[src/rtl/nrisc_mem_port_master_if.sv]
// nrisc_mem_port_master_if
// Bundles the core-side request/response handshake and the memory-port lines
// of one nrisc_mem_port_master instance.
//   req_*  : load/store request from the core (valid/ready)
//   rsp_*  : one response per request back to the core (valid/ready)
//   mem_*  : address/data/write/load lines to one shared-memory port, and
//            the read data coming back (mem_dout)
// Modports:
//   master : the port-master block itself
//   slave  : the environment (core pipeline plus memory port)
interface nrisc_mem_port_master_if #(
  parameter int TAM = 16
);
  logic           req_valid;
  logic           req_ready;
  logic           req_we;
  logic [TAM-1:0] req_addr;
  logic [TAM-1:0] req_wdata;
  logic           rsp_valid;
  logic           rsp_ready;
  logic [TAM-1:0] rsp_rdata;
  logic           rsp_we;
  logic           rsp_err;
  logic [TAM-1:0] mem_addr;
  logic [TAM-1:0] mem_din;
  logic           mem_write;
  logic           mem_load;
  logic [TAM-1:0] mem_dout;

  modport master (
    input  req_valid, req_we, req_addr, req_wdata, rsp_ready, mem_dout,
    output req_ready, rsp_valid, rsp_rdata, rsp_we, rsp_err,
           mem_addr, mem_din, mem_write, mem_load
  );

  modport slave (
    output req_valid, req_we, req_addr, req_wdata, rsp_ready, mem_dout,
    input  req_ready, rsp_valid, rsp_rdata, rsp_we, rsp_err,
           mem_addr, mem_din, mem_write, mem_load
  );
endinterface

[src/rtl/nrisc_mem_port_master.sv]
// nrisc_mem_port_master
// Core-side initiator for one port of the shared data memory. Accepts one
// load/store request at a time, drives the memory port for exactly one cycle,
// waits MEM_LAT cycles for load data, then holds a response until the core
// takes it.
// Ports:
//   clk  : system clock, all state changes on posedge
//   rst  : asynchronous active-high reset
//   bus  : nrisc_mem_port_master_if.master (request, response, memory lines)
// Parameters:
//   TAM     : data/address width
//   Lmem    : implemented memory address bits (must be < TAM)
//   MEM_LAT : cycles from the load-sampling edge to the data-capture edge (1..7)
// Configuration macro:
//   NRISC_MEM_ADDR_CHECK_EN : when defined, requests with address bits set
//   above Lmem-1 suppress the memory access and answer with rsp_err = 1.
//   When undefined, those bits are dropped and addresses wrap.
module nrisc_mem_port_master #(
  parameter int TAM     = 16,
  parameter int Lmem    = 8,
  parameter int MEM_LAT = 1
) (
  input  logic                    clk,
  input  logic                    rst,
  nrisc_mem_port_master_if.master bus
);

  localparam int CW = $clog2(MEM_LAT + 1);

  typedef enum logic [1:0] {IDLE, ISSUE, WAIT, RESP} state_t;

  state_t          state;
  state_t          nextState;
  logic            weReg;
  logic            errReg;
  logic [Lmem-1:0] addrReg;
  logic [TAM-1:0]  wdataReg;
  logic [TAM-1:0]  rdataReg;
  logic [CW-1:0]   waitCnt;
  logic            addrErr;

`ifdef NRISC_MEM_ADDR_CHECK_EN
  assign addrErr = |bus.req_addr[TAM-1:Lmem];
`else
  assign addrErr = 1'b0;
`endif

  // State register.
  always_ff @(posedge clk or posedge rst) begin
    if (rst) begin
      state <= IDLE;
    end else begin
      state <= nextState;
    end
  end

  // Next-state logic. A store skips WAIT; a load (even an erroring one)
  // spends MEM_LAT cycles there so the response timing never depends on the
  // address.
  always_comb begin
    nextState = state;
    case (state)
      IDLE:  if (bus.req_valid) nextState = ISSUE;
      ISSUE: nextState = weReg ? RESP : WAIT;
      WAIT:  if (waitCnt == CW'(1)) nextState = RESP;
      RESP:  if (bus.rsp_ready) nextState = IDLE;
      default: nextState = IDLE;
    endcase
  end

  // Request latch, latency counter and read-data capture. The request is
  // only looked at in IDLE, so the core may change req_* freely afterwards.
  // The counter is loaded in ISSUE and the edge that takes it from 1 to 0 is
  // the one where memory data is valid.
  always_ff @(posedge clk or posedge rst) begin
    if (rst) begin
      weReg    <= 1'b0;
      errReg   <= 1'b0;
      addrReg  <= '0;
      wdataReg <= '0;
      rdataReg <= '0;
      waitCnt  <= '0;
    end else begin
      case (state)
        IDLE: begin
          if (bus.req_valid) begin
            weReg    <= bus.req_we;
            errReg   <= addrErr;
            addrReg  <= bus.req_addr[Lmem-1:0];
            wdataReg <= bus.req_wdata;
          end
        end
        ISSUE: begin
          waitCnt <= CW'(MEM_LAT);
          if (weReg) rdataReg <= '0;
        end
        WAIT: begin
          waitCnt <= waitCnt - CW'(1);
          if (waitCnt == CW'(1)) rdataReg <= errReg ? '0 : bus.mem_dout;
        end
        default: begin
        end
      endcase
    end
  end

  // Outputs decoded from state and registered request fields only, so the
  // strobes fall as soon as reset forces the state back to IDLE.
  always_comb begin
    bus.req_ready = (state == IDLE);
    bus.rsp_valid = (state == RESP);
    bus.rsp_rdata = rdataReg;
    bus.rsp_we    = weReg;
    bus.rsp_err   = errReg;
    bus.mem_addr  = {{(TAM-Lmem){1'b0}}, addrReg};
    bus.mem_din   = wdataReg;
    bus.mem_write = (state == ISSUE) &&  weReg && !errReg;
    bus.mem_load  = (state == ISSUE) && !weReg && !errReg;
  end

endmodule

[src/flat_wrapper.sv]
// flat-port wrapper written by rule: the top's interface ports become plain ports
module nrisc_mem_port_master_flat 
#(
  parameter int TAM     = 16,
  parameter int Lmem    = 8,
  parameter int MEM_LAT = 1
)
  (clk, rst, bus_req_valid, bus_req_we, bus_req_addr, bus_req_wdata, bus_rsp_ready, bus_mem_dout, bus_req_ready, bus_rsp_valid, bus_rsp_rdata, bus_rsp_we, bus_rsp_err, bus_mem_addr, bus_mem_din, bus_mem_write, bus_mem_load);
  nrisc_mem_port_master_if #(.TAM(TAM)) bus_i ();
  input  logic clk;
  input  logic rst;
  input wire logic [$bits(bus_i.req_valid)-1:0] bus_req_valid;
  input wire logic [$bits(bus_i.req_we)-1:0] bus_req_we;
  input wire logic [$bits(bus_i.req_addr)-1:0] bus_req_addr;
  input wire logic [$bits(bus_i.req_wdata)-1:0] bus_req_wdata;
  input wire logic [$bits(bus_i.rsp_ready)-1:0] bus_rsp_ready;
  input wire logic [$bits(bus_i.mem_dout)-1:0] bus_mem_dout;
  output wire logic [$bits(bus_i.req_ready)-1:0] bus_req_ready;
  output wire logic [$bits(bus_i.rsp_valid)-1:0] bus_rsp_valid;
  output wire logic [$bits(bus_i.rsp_rdata)-1:0] bus_rsp_rdata;
  output wire logic [$bits(bus_i.rsp_we)-1:0] bus_rsp_we;
  output wire logic [$bits(bus_i.rsp_err)-1:0] bus_rsp_err;
  output wire logic [$bits(bus_i.mem_addr)-1:0] bus_mem_addr;
  output wire logic [$bits(bus_i.mem_din)-1:0] bus_mem_din;
  output wire logic [$bits(bus_i.mem_write)-1:0] bus_mem_write;
  output wire logic [$bits(bus_i.mem_load)-1:0] bus_mem_load;
  assign bus_i.req_valid = bus_req_valid;
  assign bus_i.req_we = bus_req_we;
  assign bus_i.req_addr = bus_req_addr;
  assign bus_i.req_wdata = bus_req_wdata;
  assign bus_i.rsp_ready = bus_rsp_ready;
  assign bus_i.mem_dout = bus_mem_dout;
  assign bus_req_ready = bus_i.req_ready;
  assign bus_rsp_valid = bus_i.rsp_valid;
  assign bus_rsp_rdata = bus_i.rsp_rdata;
  assign bus_rsp_we = bus_i.rsp_we;
  assign bus_rsp_err = bus_i.rsp_err;
  assign bus_mem_addr = bus_i.mem_addr;
  assign bus_mem_din = bus_i.mem_din;
  assign bus_mem_write = bus_i.mem_write;
  assign bus_mem_load = bus_i.mem_load;
  nrisc_mem_port_master #(.TAM(TAM), .Lmem(Lmem), .MEM_LAT(MEM_LAT)) u_core (.clk(clk), .rst(rst), .bus(bus_i));
endmodule
[config.mk]
export PLATFORM = ihp-sg13g2
export DESIGN_NAME = nrisc_mem_port_master_flat
export DESIGN_NICKNAME = d
export VERILOG_FILES = /design/src/rtl/nrisc_mem_port_master_if.sv /design/src/rtl/nrisc_mem_port_master.sv /design/src/flat_wrapper.sv
export SDC_FILE = /design/constraint.sdc
export NUM_CORES = 1
export LEC_CHECK = 0
export ABC_CLOCK_PERIOD_IN_PS = 1400
export BUFFER_PORTS_ARGS = -buffer_cell sg13g2_buf_2
export CAP_MARGIN = 20
export CORE_MARGIN = 20
export CORE_UTILIZATION = 47
export DETAILED_ROUTE_END_ITERATION = 10
export PLACE_DENSITY = 0.81
export SETUP_SLACK_MARGIN = 0.5
export SYNTH_ARGS = -nofsm -noshare
export SYNTH_HDL_FRONTEND = slang
export SYNTH_SLANG_ARGS = --single-unit
[constraint.sdc]
create_clock -name clk -period 1.4 [get_ports clk]
set_input_delay 0.21 -clock clk [delete_from_list [all_inputs] [get_ports clk]]
set_output_delay 0.21 -clock clk [all_outputs]
set_load 0.05 [all_outputs]
==> results.ini, run 1 <==
[yosys]
syn_avg_cell_area_um2=20.9
syn-instance-count=172
ys_ff_latch=44
synth_area_um2=3590
yosysUniqueCellTypes=18
yosysSeqAreaShare=0.601
synthTopCellsByArea=dfrbpq_1 (60%), mux2_1 (13%), a221oi_1 (6.5%), nor2_1 (6.5%), buf_1 (3.2%)
yosys_warnings=1
netlist.top_cell.by_area=dfrbpq_1
netlist.area_leader.share=0.601

[finish]
num_antenna_cells=0
drive_above_1_share=0.444
finalNetCount=352
areaGrowthSynthToFinish_pct=39.7
stdcell_area_um2=5010

[timing]
max_freq_mhz=1010
worstMarginPinSlew_ns=0.221
rsz0062_at_grt=true
hold_violations=0
layout_min_cycle_time_ns=0.990
hold_ws_ns=0.138
setup_violations=0
tns_ns=0
period_share=0.707
drv_fanout=0
relSlewSlack=0.912
worst_clock_skew_ns=0.00644
drv_slew=0
setup_ws_ns=0.410

[critical_path]
cp.required_ns=1.47
critPathLaunchType=register
crit_top_cell=buf_4
worstSetupPathType=reg -> reg
critPathBufInv=4
ff2ff_path_depth=6
r2r-start=u_core.state[0]$_DFFE_PP0P_
crit_fanout=6
max_stage_delay_ns=0.23
r2r_setup_slack_ns=0.41
crit_slowest_cell=dfrbpq_2
reg2reg_to=u_core.bus.rsp_rdata[11]$_DFFE_PP0P_
crit_path_end_kind=register
path_cells=buf_1 -> buf_8 -> buf_4 -> buf_4 -> nor2_1 -> a221oi_1
critical_path_arrival_ns=1.06
crit_family=buffers and inverters

[clock_tree]
root_buffer=buf_4
clockBufferDepth=2
clkTransAtPathRegs_ns=0.05
clk_latency_ns=0.23
cts_sinks=44
tritoncts=done
cts_inserted_buffers=9
htree_levels=3
hold_buffers=0

[global_routing]
antenna_found_initial=0
grt_max_degree=9
grt_pass1_wl_um=12100
track_usage=0.0699
grt_overflow=0
grt_pass1_vias=1744

[routing]
drtAntennaViolNets=0
drt-pass1-iter-count=4
finalWirelength_um=8330
drt_iter0_drc=84
post-route-drc-count=0
avgViaCountPerCell=5.33
wl_per_cell_um=27.4
via_count=1621

[place]
dpl-instance-area_um2=4440
dp_hpwl_um=6490
place_ws_ns=0.316
place_congestion=0.572
portBuffers=89

[pwr]
worst_ir_drop_vdd_v=0.0134
p_leak_nw=180
p_per_area_nw_per_um2=1300

[floorplan]
die_h_um=127
tap_cells=0
die-area_um2=16200
io_pins=107
initial_core_util=0.497
rows=22
die_x_um=127
coreArea_um2=7220

[min_path]
hold_path_end=u_core.state[1]$_DFFE_PP0P_
worstHoldStart=bus_rsp_ready
hold_class=in -> reg
hold_path_depth=2

[job]
max_cap_viol_count=0

[run_status]
outcome=complete, no violations

==> where the power goes <==
part	switching [W]	internal, W
registers	0.000258	0.00259
clock network	0.000281	0.000269
logic	0.00184	0.00127
==> stage by stage <==
| step | total power, W | util | cells |
|---|---|---|---|
| after floorplan | 0.00474 | - | 180 |
| after global placement | 0.00539 | 0.615 | 274 |
| after detailed placement | 0.00550 | 0.615 | 274 |
| after CTS | 0.00630 | 0.671 | 299 |
| after global routing | 0.00680 | 0.694 | 304 |
| final | 0.00650 | 0.694 | 304 |
==> registers in the layout (all words and copies together) (netlist names) <==
| name | flops |
|---|---|
| u_core.addrReg | 8 |
| u_core.bus.mem_din | 16 |
| u_core.bus.rsp_rdata | 16 |
| u_core.bus.rsp_we | 1 |
| u_core.state | 2 |
| u_core.waitCnt | 1 |
==> routing by layer <==
metal   GRT usage  vias up  routed length [um]
Metal2      0.186      723                4670
Metal4          0        0                  83
Metal5          0        -                   0
Metal3      0.104       22                3580
Metal1          -      876                   -
==> what timing repair did <==
item                                    4_1_cts  5_1_grt
endpoints found under the setup margin       34       44
resized for setup                            36       20
setup buffers                                 9        5
pin swaps                                     1        2
==> area by class of cell <==
class	count	area [um2]
Clock buffer	12	152
Clock inverter	4	21.8
Fill cell	326	2210
Inverter	4	29.0
Multi-Input combinational cell	102	1210
Sequential cell	44	2160
Tie cell	9	65.3
Timing Repair Buffer	129	1380
==> worst register-to-register path: stages, from the launching register on <==
cell	delay, ns
dfrbpq_2	0.23
buf_1	0.11
buf_8	0.09
buf_4	0.10
buf_4	0.11
nor2_1	0.05
a221oi_1	0.16
==> cell usage in the layout, fill, tap and decap left out <==
| cell | count |
|---|---|
| nand2_2 | 1 |
| buf_2 | 93 |
| mux2_1 | 25 |
| a21oi_1 | 2 |
| buf_4 | 17 |
| tielo | 9 |
| nor3_2 | 2 |
| nor3_1 | 1 |
| nand2_1 | 16 |
| dfrbpq_1 | 41 |
| inv_2 | 1 |
| mux4_1 | 1 |
| inv_4 | 1 |
| nor2_1 | 32 |
| and2_2 | 2 |
| nand2b_2 | 1 |
| nor2_2 | 1 |
| nor2b_1 | 2 |
| dfrbpq_2 | 3 |
| buf_1 | 18 |
| buf_8 | 13 |
| inv_1 | 6 |
| a221oi_1 | 16 |
==> Yosys cell counts <==
cell       n
a21oi_1    2
a221oi_1  16
and2_1     2
buf_1     16
buf_2      1
buf_8      4
dfrbpq_1  44
inv_1      4
mux2_1    25
mux4_1     1
nand2_1   16
nand2_2    1
nand2b_1   1
nor2_1    32
nor2_2     1
nor2b_1    2
nor3_1     3
tielo      1
==> logic make-up after synthesis <==
family                 synth area share
and+or+nand+nor                   0.123
DFF                               0.601
muxes                             0.137
buffers and inverters            0.0672
AOI/OAI and AO/OA                0.0698
other                           0.00202
==> worst max-delay path by stage <==
stage | slack (ns) | cells past startpoint | endpoint | start
global placement | 0.40 | 5 | u_core.bus.rsp_rdata[8]$_DFFE_PP0P_ | u_core.state[1]$_DFFE_PP0P_
floorplan | 0.34 | 5 | u_core.addrReg[0]$_DFFE_PP0P_ | u_core.state[0]$_DFFE_PP0P_
CTS | 0.45 | 3 | bus_rsp_valid | u_core.state[1]$_DFFE_PP0P_
global route | 0.35 | 6 | u_core.bus.rsp_rdata[11]$_DFFE_PP0P_ | u_core.state[0]$_DFFE_PP0P_
detailed placement | 0.32 | 5 | u_core.bus.rsp_rdata[11]$_DFFE_PP0P_ | u_core.state[1]$_DFFE_PP0P_
finish | 0.41 | 6 | u_core.bus.rsp_rdata[11]$_DFFE_PP0P_ | u_core.state[0]$_DFFE_PP0P_
Note: power is estimated with default switching activity, not from simulation.
==> run 2, diff against run 1 <==
--- a/config.mk
+++ b/config.mk
@@ -5,13 +5,13 @@
 export SDC_FILE = /design/constraint.sdc
 export NUM_CORES = 1
 export LEC_CHECK = 0
-export ABC_CLOCK_PERIOD_IN_PS = 1400
+export ABC_CLOCK_PERIOD_IN_PS = 900
 export BUFFER_PORTS_ARGS = -buffer_cell sg13g2_buf_2
 export CAP_MARGIN = 20
 export CORE_MARGIN = 20
-export CORE_UTILIZATION = 47
+export CORE_UTILIZATION = 42
 export DETAILED_ROUTE_END_ITERATION = 10
-export PLACE_DENSITY = 0.81
+export PLACE_DENSITY = 0.77
 export SETUP_SLACK_MARGIN = 0.5
 export SYNTH_ARGS = -nofsm -noshare
 export SYNTH_HDL_FRONTEND = slang
==> constraint.sdc (replaced) <==
create_clock -name clk -period 0.9 [get_ports clk]
set_input_delay 0.135 -clock clk [delete_from_list [all_inputs] [get_ports clk]]
set_output_delay 0.135 -clock clk [all_outputs]
set_load 0.05 [all_outputs]
==> run 2 against run 1 <==
Effect of this change: critical path depth fell by 3; count of clock-buffer cells in the layout shrank 3; final area up 23%; clock skew shrank 0.0027 ns; routed wire length increased by 16%; combinational power rose by 120%; register-to-register slack got worse by 0.38 ns; critical path type is now reg -> out; largest power group unchanged.
==> results.ini, run 2 (synthesized netlist as in run 1, its figures left out) <==
[finish]
multi_input_area_um2=1290
drive_above_1_share=0.606
areaGrowthSynthToFinish_pct=72.2
seq_area_um2=2240
finalNetCount=391
final_common_cell=buf_2
layout_common_cells=buf_2 (61), buf_8 (55), buf_1 (45), dfrbpq_2 (44), nor2_1 (27)
stdcell_area_um2=6180
fin_util=0.772
num_antenna_cells=0
fillers=305

[timing]
worstMarginPinSlew_ns=0.188
drv_slew=0
max_freq_mhz=1120
tns_ns=0
rsz0062_at_grt=true
layout_min_cycle_time_ns=0.890
hold_violations=0
setup_ws_ns=0.0103
drv_fanout=0
worst_clock_skew_ns=0.00376
setup_violations=0
relSlewSlack=0.925
period_share=0.989

[floorplan]
io_pins=107
die_h_um=132
die-area_um2=17500
die_x_um=132
tap_cells=0
initial_core_util=0.448
coreArea_um2=8010
rows=23

[run_status]
outcome=complete, no violations

[clock_tree]
cts_sinks=44
root_buffer=buf_4
tritoncts=done
hold_buffers=0
clkTransAtPathRegs_ns=0.04
cts_inserted_buffers=9
clk_latency_ns=0.22
clockBufferDepth=2
htree_levels=3

[pwr]
combPwrFrac=0.547
seqPwrFrac=0.386
p_int_w=0.00815
p_per_area_nw_per_um2=1990
p_sw_frac=0.339
p_sw_w=0.00417
worst_ir_drop_vdd_v=0.0216
p_leak_nw=190
clkPwrFrac=0.067
total_power_w=0.0123

[critical_path]
worstSetupPathType=reg -> out
critical_path_arrival_ns=0.75
crit_fanout=5
r2r-start=u_core.state[1]$_DFFE_PP0P_
path_cells=buf_8 -> and2_2 -> buf_8
crit_family=flip-flops
crit_path_end_kind=primary output
critPathBufInv=2
crit_slowest_cell=dfrbpq_2
cp.required_ns=0.76
max_stage_delay_ns=0.23
crit_path_start=u_core.state[1]$_DFFE_PP0P_
critPathLaunchType=register
crit_top_cell=buf_8

[global_routing]
track_usage=0.0744
antenna_found_initial=0
metal4_usage=0.00404
grt_use_metal2=0.205
grt_pass1_wl_um=13900
use_metal3=0.102
grt_most_used_layer=Metal2
grt_max_degree=9
grt_overflow=0
grt_pass1_vias=1868

[routing]
avgViaCountPerCell=5.13
drt_iter0_drc=76
finalWirelength_um=9670
drt-pass1-iter-count=4
wl_per_cell_um=28.4
drtAntennaViolNets=0
post-route-drc-count=0
via_count=1743

[place]
place_congestion=0.553
dpl-instance-area_um2=4650
place_ws_ns=-0.0410
dp_hpwl_um=6380
portBuffers=89

[min_path]
worstHoldStart=bus_rsp_ready
hold_class=in -> reg

[job]
max_cap_viol_count=0

run 2: power by group through the flow:
stage                     sequential, W  combinational [W]  clock [W]
final                           0.00476            0.00674   0.000822
after global placement          0.00462            0.00412          0
after floorplan                 0.00605            0.00189          0
after global routing            0.00483            0.00709   0.000904
after detailed placement        0.00466            0.00420          0
after CTS                       0.00472            0.00608   0.000835
run 2: path summary, 6_finish.rpt:
path	endpoint	slack [ns]	depth (start not counted)
max in group asynchronous	u_core.addrReg[3]$_DFFE_PP0P_	0.51	3
max	bus_rsp_valid	0.01	3
min in group asynchronous	u_core.bus.rsp_rdata[15]$_DFFE_PP0P_	0.14	2
min reg2reg	u_core.addrReg[3]$_DFFE_PP0P_	0.33	1
max reg2reg	u_core.bus.mem_din[3]$_DFFE_PP0P_	0.03	5
min	u_core.state[1]$_DFFE_PP0P_	0.07	2
run 2: what timing repair did:
| action | in CTS | in global routing |
|---|---|---|
| gates resized for setup | 119 | 31 |
| pin swaps | 9 | 5 |
| setup endpoints to repair | 105 | 89 |
| setup buffers | 35 | 14 |
run 2: stage by stage:
stage | hold slack [ns] | instances
floorplan | 0.210 | 180
global placement | 0.281 | 278
detailed placement | 0.286 | 278
CTS | 0.0565 | 326
global route | 0.0524 | 340
finish | 0.0715 | 340
run 2: final cells by class:
type,count,share of cell area
Clock buffer,9,0.0211
Multi-Input combinational cell,102,0.208
Clock inverter,4,0.00352
Tie cell,9,0.0106
Timing Repair Buffer,168,0.389
Inverter,4,0.00646
Sequential cell,44,0.362
run 2: routing by layer:
metal   vias to the layer above  wire length [um]
Metal1                      949                 -
Metal5                        -                 0
Metal4                        0               197
Metal3                       23              3580
Metal2                      771              5890
==> run 3, diff against run 2 <==
--- a/config.mk
+++ b/config.mk
@@ -5,11 +5,12 @@
 export SDC_FILE = /design/constraint.sdc
 export NUM_CORES = 1
 export LEC_CHECK = 0
+export ABC_AREA = 1
 export ABC_CLOCK_PERIOD_IN_PS = 900
 export BUFFER_PORTS_ARGS = -buffer_cell sg13g2_buf_2
 export CAP_MARGIN = 20
 export CORE_MARGIN = 20
-export CORE_UTILIZATION = 42
+export CORE_UTILIZATION = 43
 export DETAILED_ROUTE_END_ITERATION = 10
 export PLACE_DENSITY = 0.77
 export SETUP_SLACK_MARGIN = 0.5
==> run 3 against run 2 <==
Effect of this change: die area is 1.5% higher; the flow now finishes with violations (setup timing); critical path type unchanged; global-route usage about the same; critical path depth rose by 3; hold slack improved by 0.0060 ns; count of clock-buffer cells in the layout up 1; core utilization decreased by 3.5 points; area after synthesis grew 4.6%; highest routed layer unchanged.
==> results.ini, run 3 <==
[yosys]
netlist.top_cell.by_area=dfrbpq_1
ys_ff_latch=44
synth.most_common_cell=dfrbpq_1
synth_compound_gate_area_share=0.0652
synthFlopType=dfrbpq_1
syn_avg_cell_area_um2=16.5
synth_comb_area_leader=simple AND/OR/NAND/NOR gates
synthMuxAreaShare=0
syn-instance-count=228
synthTopCellsByArea=dfrbpq_1 (57%), nand2_1 (7.5%), nand2_2 (7.0%), o21ai_1 (6.0%), nand3_1 (4.6%)
yosysSeqAreaShare=0.574
netlist.area_leader.share=0.574
synth_area_um2=3750
yosys.area_share.simple=0.247
yosys_warnings=1
ys_top_cells_by_count=dfrbpq_1 (44), nand2_1 (39), inv_1 (30), o21ai_1 (25), nand2_2 (24)
yosys.area_share.xor_xnor=0
yosysUniqueCellTypes=19

[routing]
wl_per_cell_um=24.6
wl_metal4_um=91
top_layer=Metal4
drtAntennaViolNets=0
finalWirelength_um=9770
wl_metal2_um=5690
drt_iter0_drc=83
post-route-drc-count=0
wl_metal3_um=3990
via_count=1937
drt-pass1-iter-count=4
avgViaCountPerCell=4.88

[run_status]
violations=setup timing
outcome=finished, violations left

[clock_tree]
root_buffer=buf_4
clkTransAtPathRegs_ns=0.05
hold_buffers=0
cts_inserted_buffers=9
cts_sinks=44
htree_levels=3
clk_latency_ns=0.23
clockBufferDepth=2
tritoncts=done

[pwr]
p_sw_w=0.00341
p_leak_nw=215
combPwrFrac=0.511
p_int_w=0.00670
p_per_area_nw_per_um2=1630
total_power_w=0.0101
p_sw_frac=0.338
clkPwrFrac=0.083
seqPwrFrac=0.406
worst_ir_drop_vdd_v=0.0318

[critical_path]
ff2ff_path_depth=9
crit_path_start=u_core.state[0]$_DFFE_PP0P_
cp.required_ns=0.76
crit_fanout=4
worstSetupPathType=reg -> out
reg2reg_to=u_core.bus.rsp_rdata[3]$_DFFE_PP0P_
critPathLaunchType=register
critical_path_arrival_ns=0.82
setup.worst_path.end=bus_mem_write
r2r_setup_slack_ns=-0.05
crit_path_end_kind=primary output
r2r-start=u_core.state[0]$_DFFE_PP0P_

[floorplan]
tap_cells=0
rows=24
coreArea_um2=8450
initial_core_util=0.444
io_pins=107
die-area_um2=17800
die_h_um=133
die_x_um=133

[place]
dp_hpwl_um=6290
portBuffers=89
dpl-instance-area_um2=4740
place_congestion=0.550

[finish]
layout_common_cells=buf_8 (56), buf_2 (54), buf_1 (49), dfrbpq_2 (43), nand2_2 (35)
final_common_cell=buf_8
fillers=338
finalNetCount=447
drive_above_1_share=0.544
multi_input_area_um2=1230
seq_area_um2=2230
fin_util=0.737
areaGrowthSynthToFinish_pct=65.8
num_antenna_cells=0
stdcell_area_um2=6230

[job]
max_cap_viol_count=0

[timing]
setup_violations=26
worstMarginPinSlew_ns=0.142
worst_clock_skew_ns=0.00626
drv_slew=0
period_share=1.07
hold_violations=0
drv_fanout=0
max_freq_mhz=1040
layout_min_cycle_time_ns=0.960
relSlewSlack=0.943
hold_ws_ns=0.0776
setup_ws_ns=-0.0599
rsz0062_at_grt=true

[global_routing]
grt_max_degree=9
grt_pass1_vias=2036
antenna_found_initial=0
grt_pass1_wl_um=14100
track_usage=0.0744
grt_overflow=0

[min_path]
hold_class=in -> reg
hold_path_depth=3

[run 3: cell types whose count changed after synthesis, moves of 3 or more]
cell      before  now
nor2_1        32    1
inv_1          4   30
mux2_1        25    0
o21ai_1        0   25
nand2_1       16   39
nand2_2        1   24
nand3_1        0   19
a221oi_1      16    0
nor2b_1        2   17
buf_1         16   11
buf_2          1    4
[run 3: worst min-delay path by stage]
stage	endpoint	slack, ns	startpoint
6_report	u_core.addrReg[0]$_DFFE_PP0P_	0.08	bus_req_addr[0]
5_1_grt	u_core.bus.mem_din[8]$_DFFE_PP0P_	0.06	bus_req_wdata[8]
4_1_cts	u_core.bus.mem_din[5]$_DFFE_PP0P_	0.07	bus_req_wdata[5]
3_5_place_dp	u_core.bus.mem_din[8]$_DFFE_PP0P_	0.28	u_core.bus.mem_din[8]$_DFFE_PP0P_
2_1_floorplan	u_core.addrReg[5]$_DFFE_PP0P_	0.25	bus_req_addr[5]
3_3_place_gp	u_core.bus.mem_din[15]$_DFFE_PP0P_	0.28	u_core.bus.mem_din[15]$_DFFE_PP0P_
[run 3: cell type report]
| type | count | share of cell area |
|---|---|---|
| timing repair buffer | 167 | 0.373 |
| clock inverter | 4 | 0.00350 |
| sequential | 44 | 0.359 |
| inverter | 31 | 0.0350 |
| tie | 9 | 0.0105 |
| clock buffer | 10 | 0.0222 |
| multi-input combinational | 132 | 0.197 |
[run 3: kinds of logic (layout without fill, tap and decap cells)]
kind of cell           count (synthesis)  count (layout)
AOI/OAI and AO/OA                     27              27
buffers and inverters                 51             212
other                                  1               9
DFF                                   44              44
and+or+nand+nor                      105             105
[run 3: power by group through the flow]
stage / sequential, W / combinational, W / clock, W
3_5_place_dp: 0.00404 / 0.00315 / 0
3_3_place_gp: 0.00403 / 0.00309 / 0
4_1_cts: 0.00409 / 0.00481 / 0.000861
2_1_floorplan: 0.00499 / 0.00143 / 0
6_report: 0.00411 / 0.00517 / 0.000836
5_1_grt: 0.00415 / 0.00544 / 0.000930
[run 3: routing by layer]
layer | GRT usage | up-vias
Metal5 | 0 | -
Metal1 | - | 1055
Metal3 | 0.109 | 20
Metal4 | 0 | 0
Metal2 | 0.201 | 862
[run 3: worst max-delay path, stage by stage, from the launching register on]
cell	delay, ns
dfrbpq_2	0.22
inv_8	0.03
nor2_2	0.07
nand2_2	0.08
buf_8	0.10
inv_8	0.03
buf_16	0.07
[run 3: metrics by stage]
step	worst slack, ns	setup TNS, ns	cells
2_1_floorplan	-0.0267	-0.521	236
3_3_place_gp	0.0434	0	332
3_5_place_dp	0.0223	0	332
4_1_cts	-0.0503	-0.380	385
5_1_grt	-0.131	-3.33	397
6_report	-0.0599	-0.733	397
[run 3: what timing repair did]
action,4_1_cts,5_1_grt
gates resized for setup,121,20
setup buffers,39,12
pin swaps,9,9
endpoints found under the setup margin,110,89
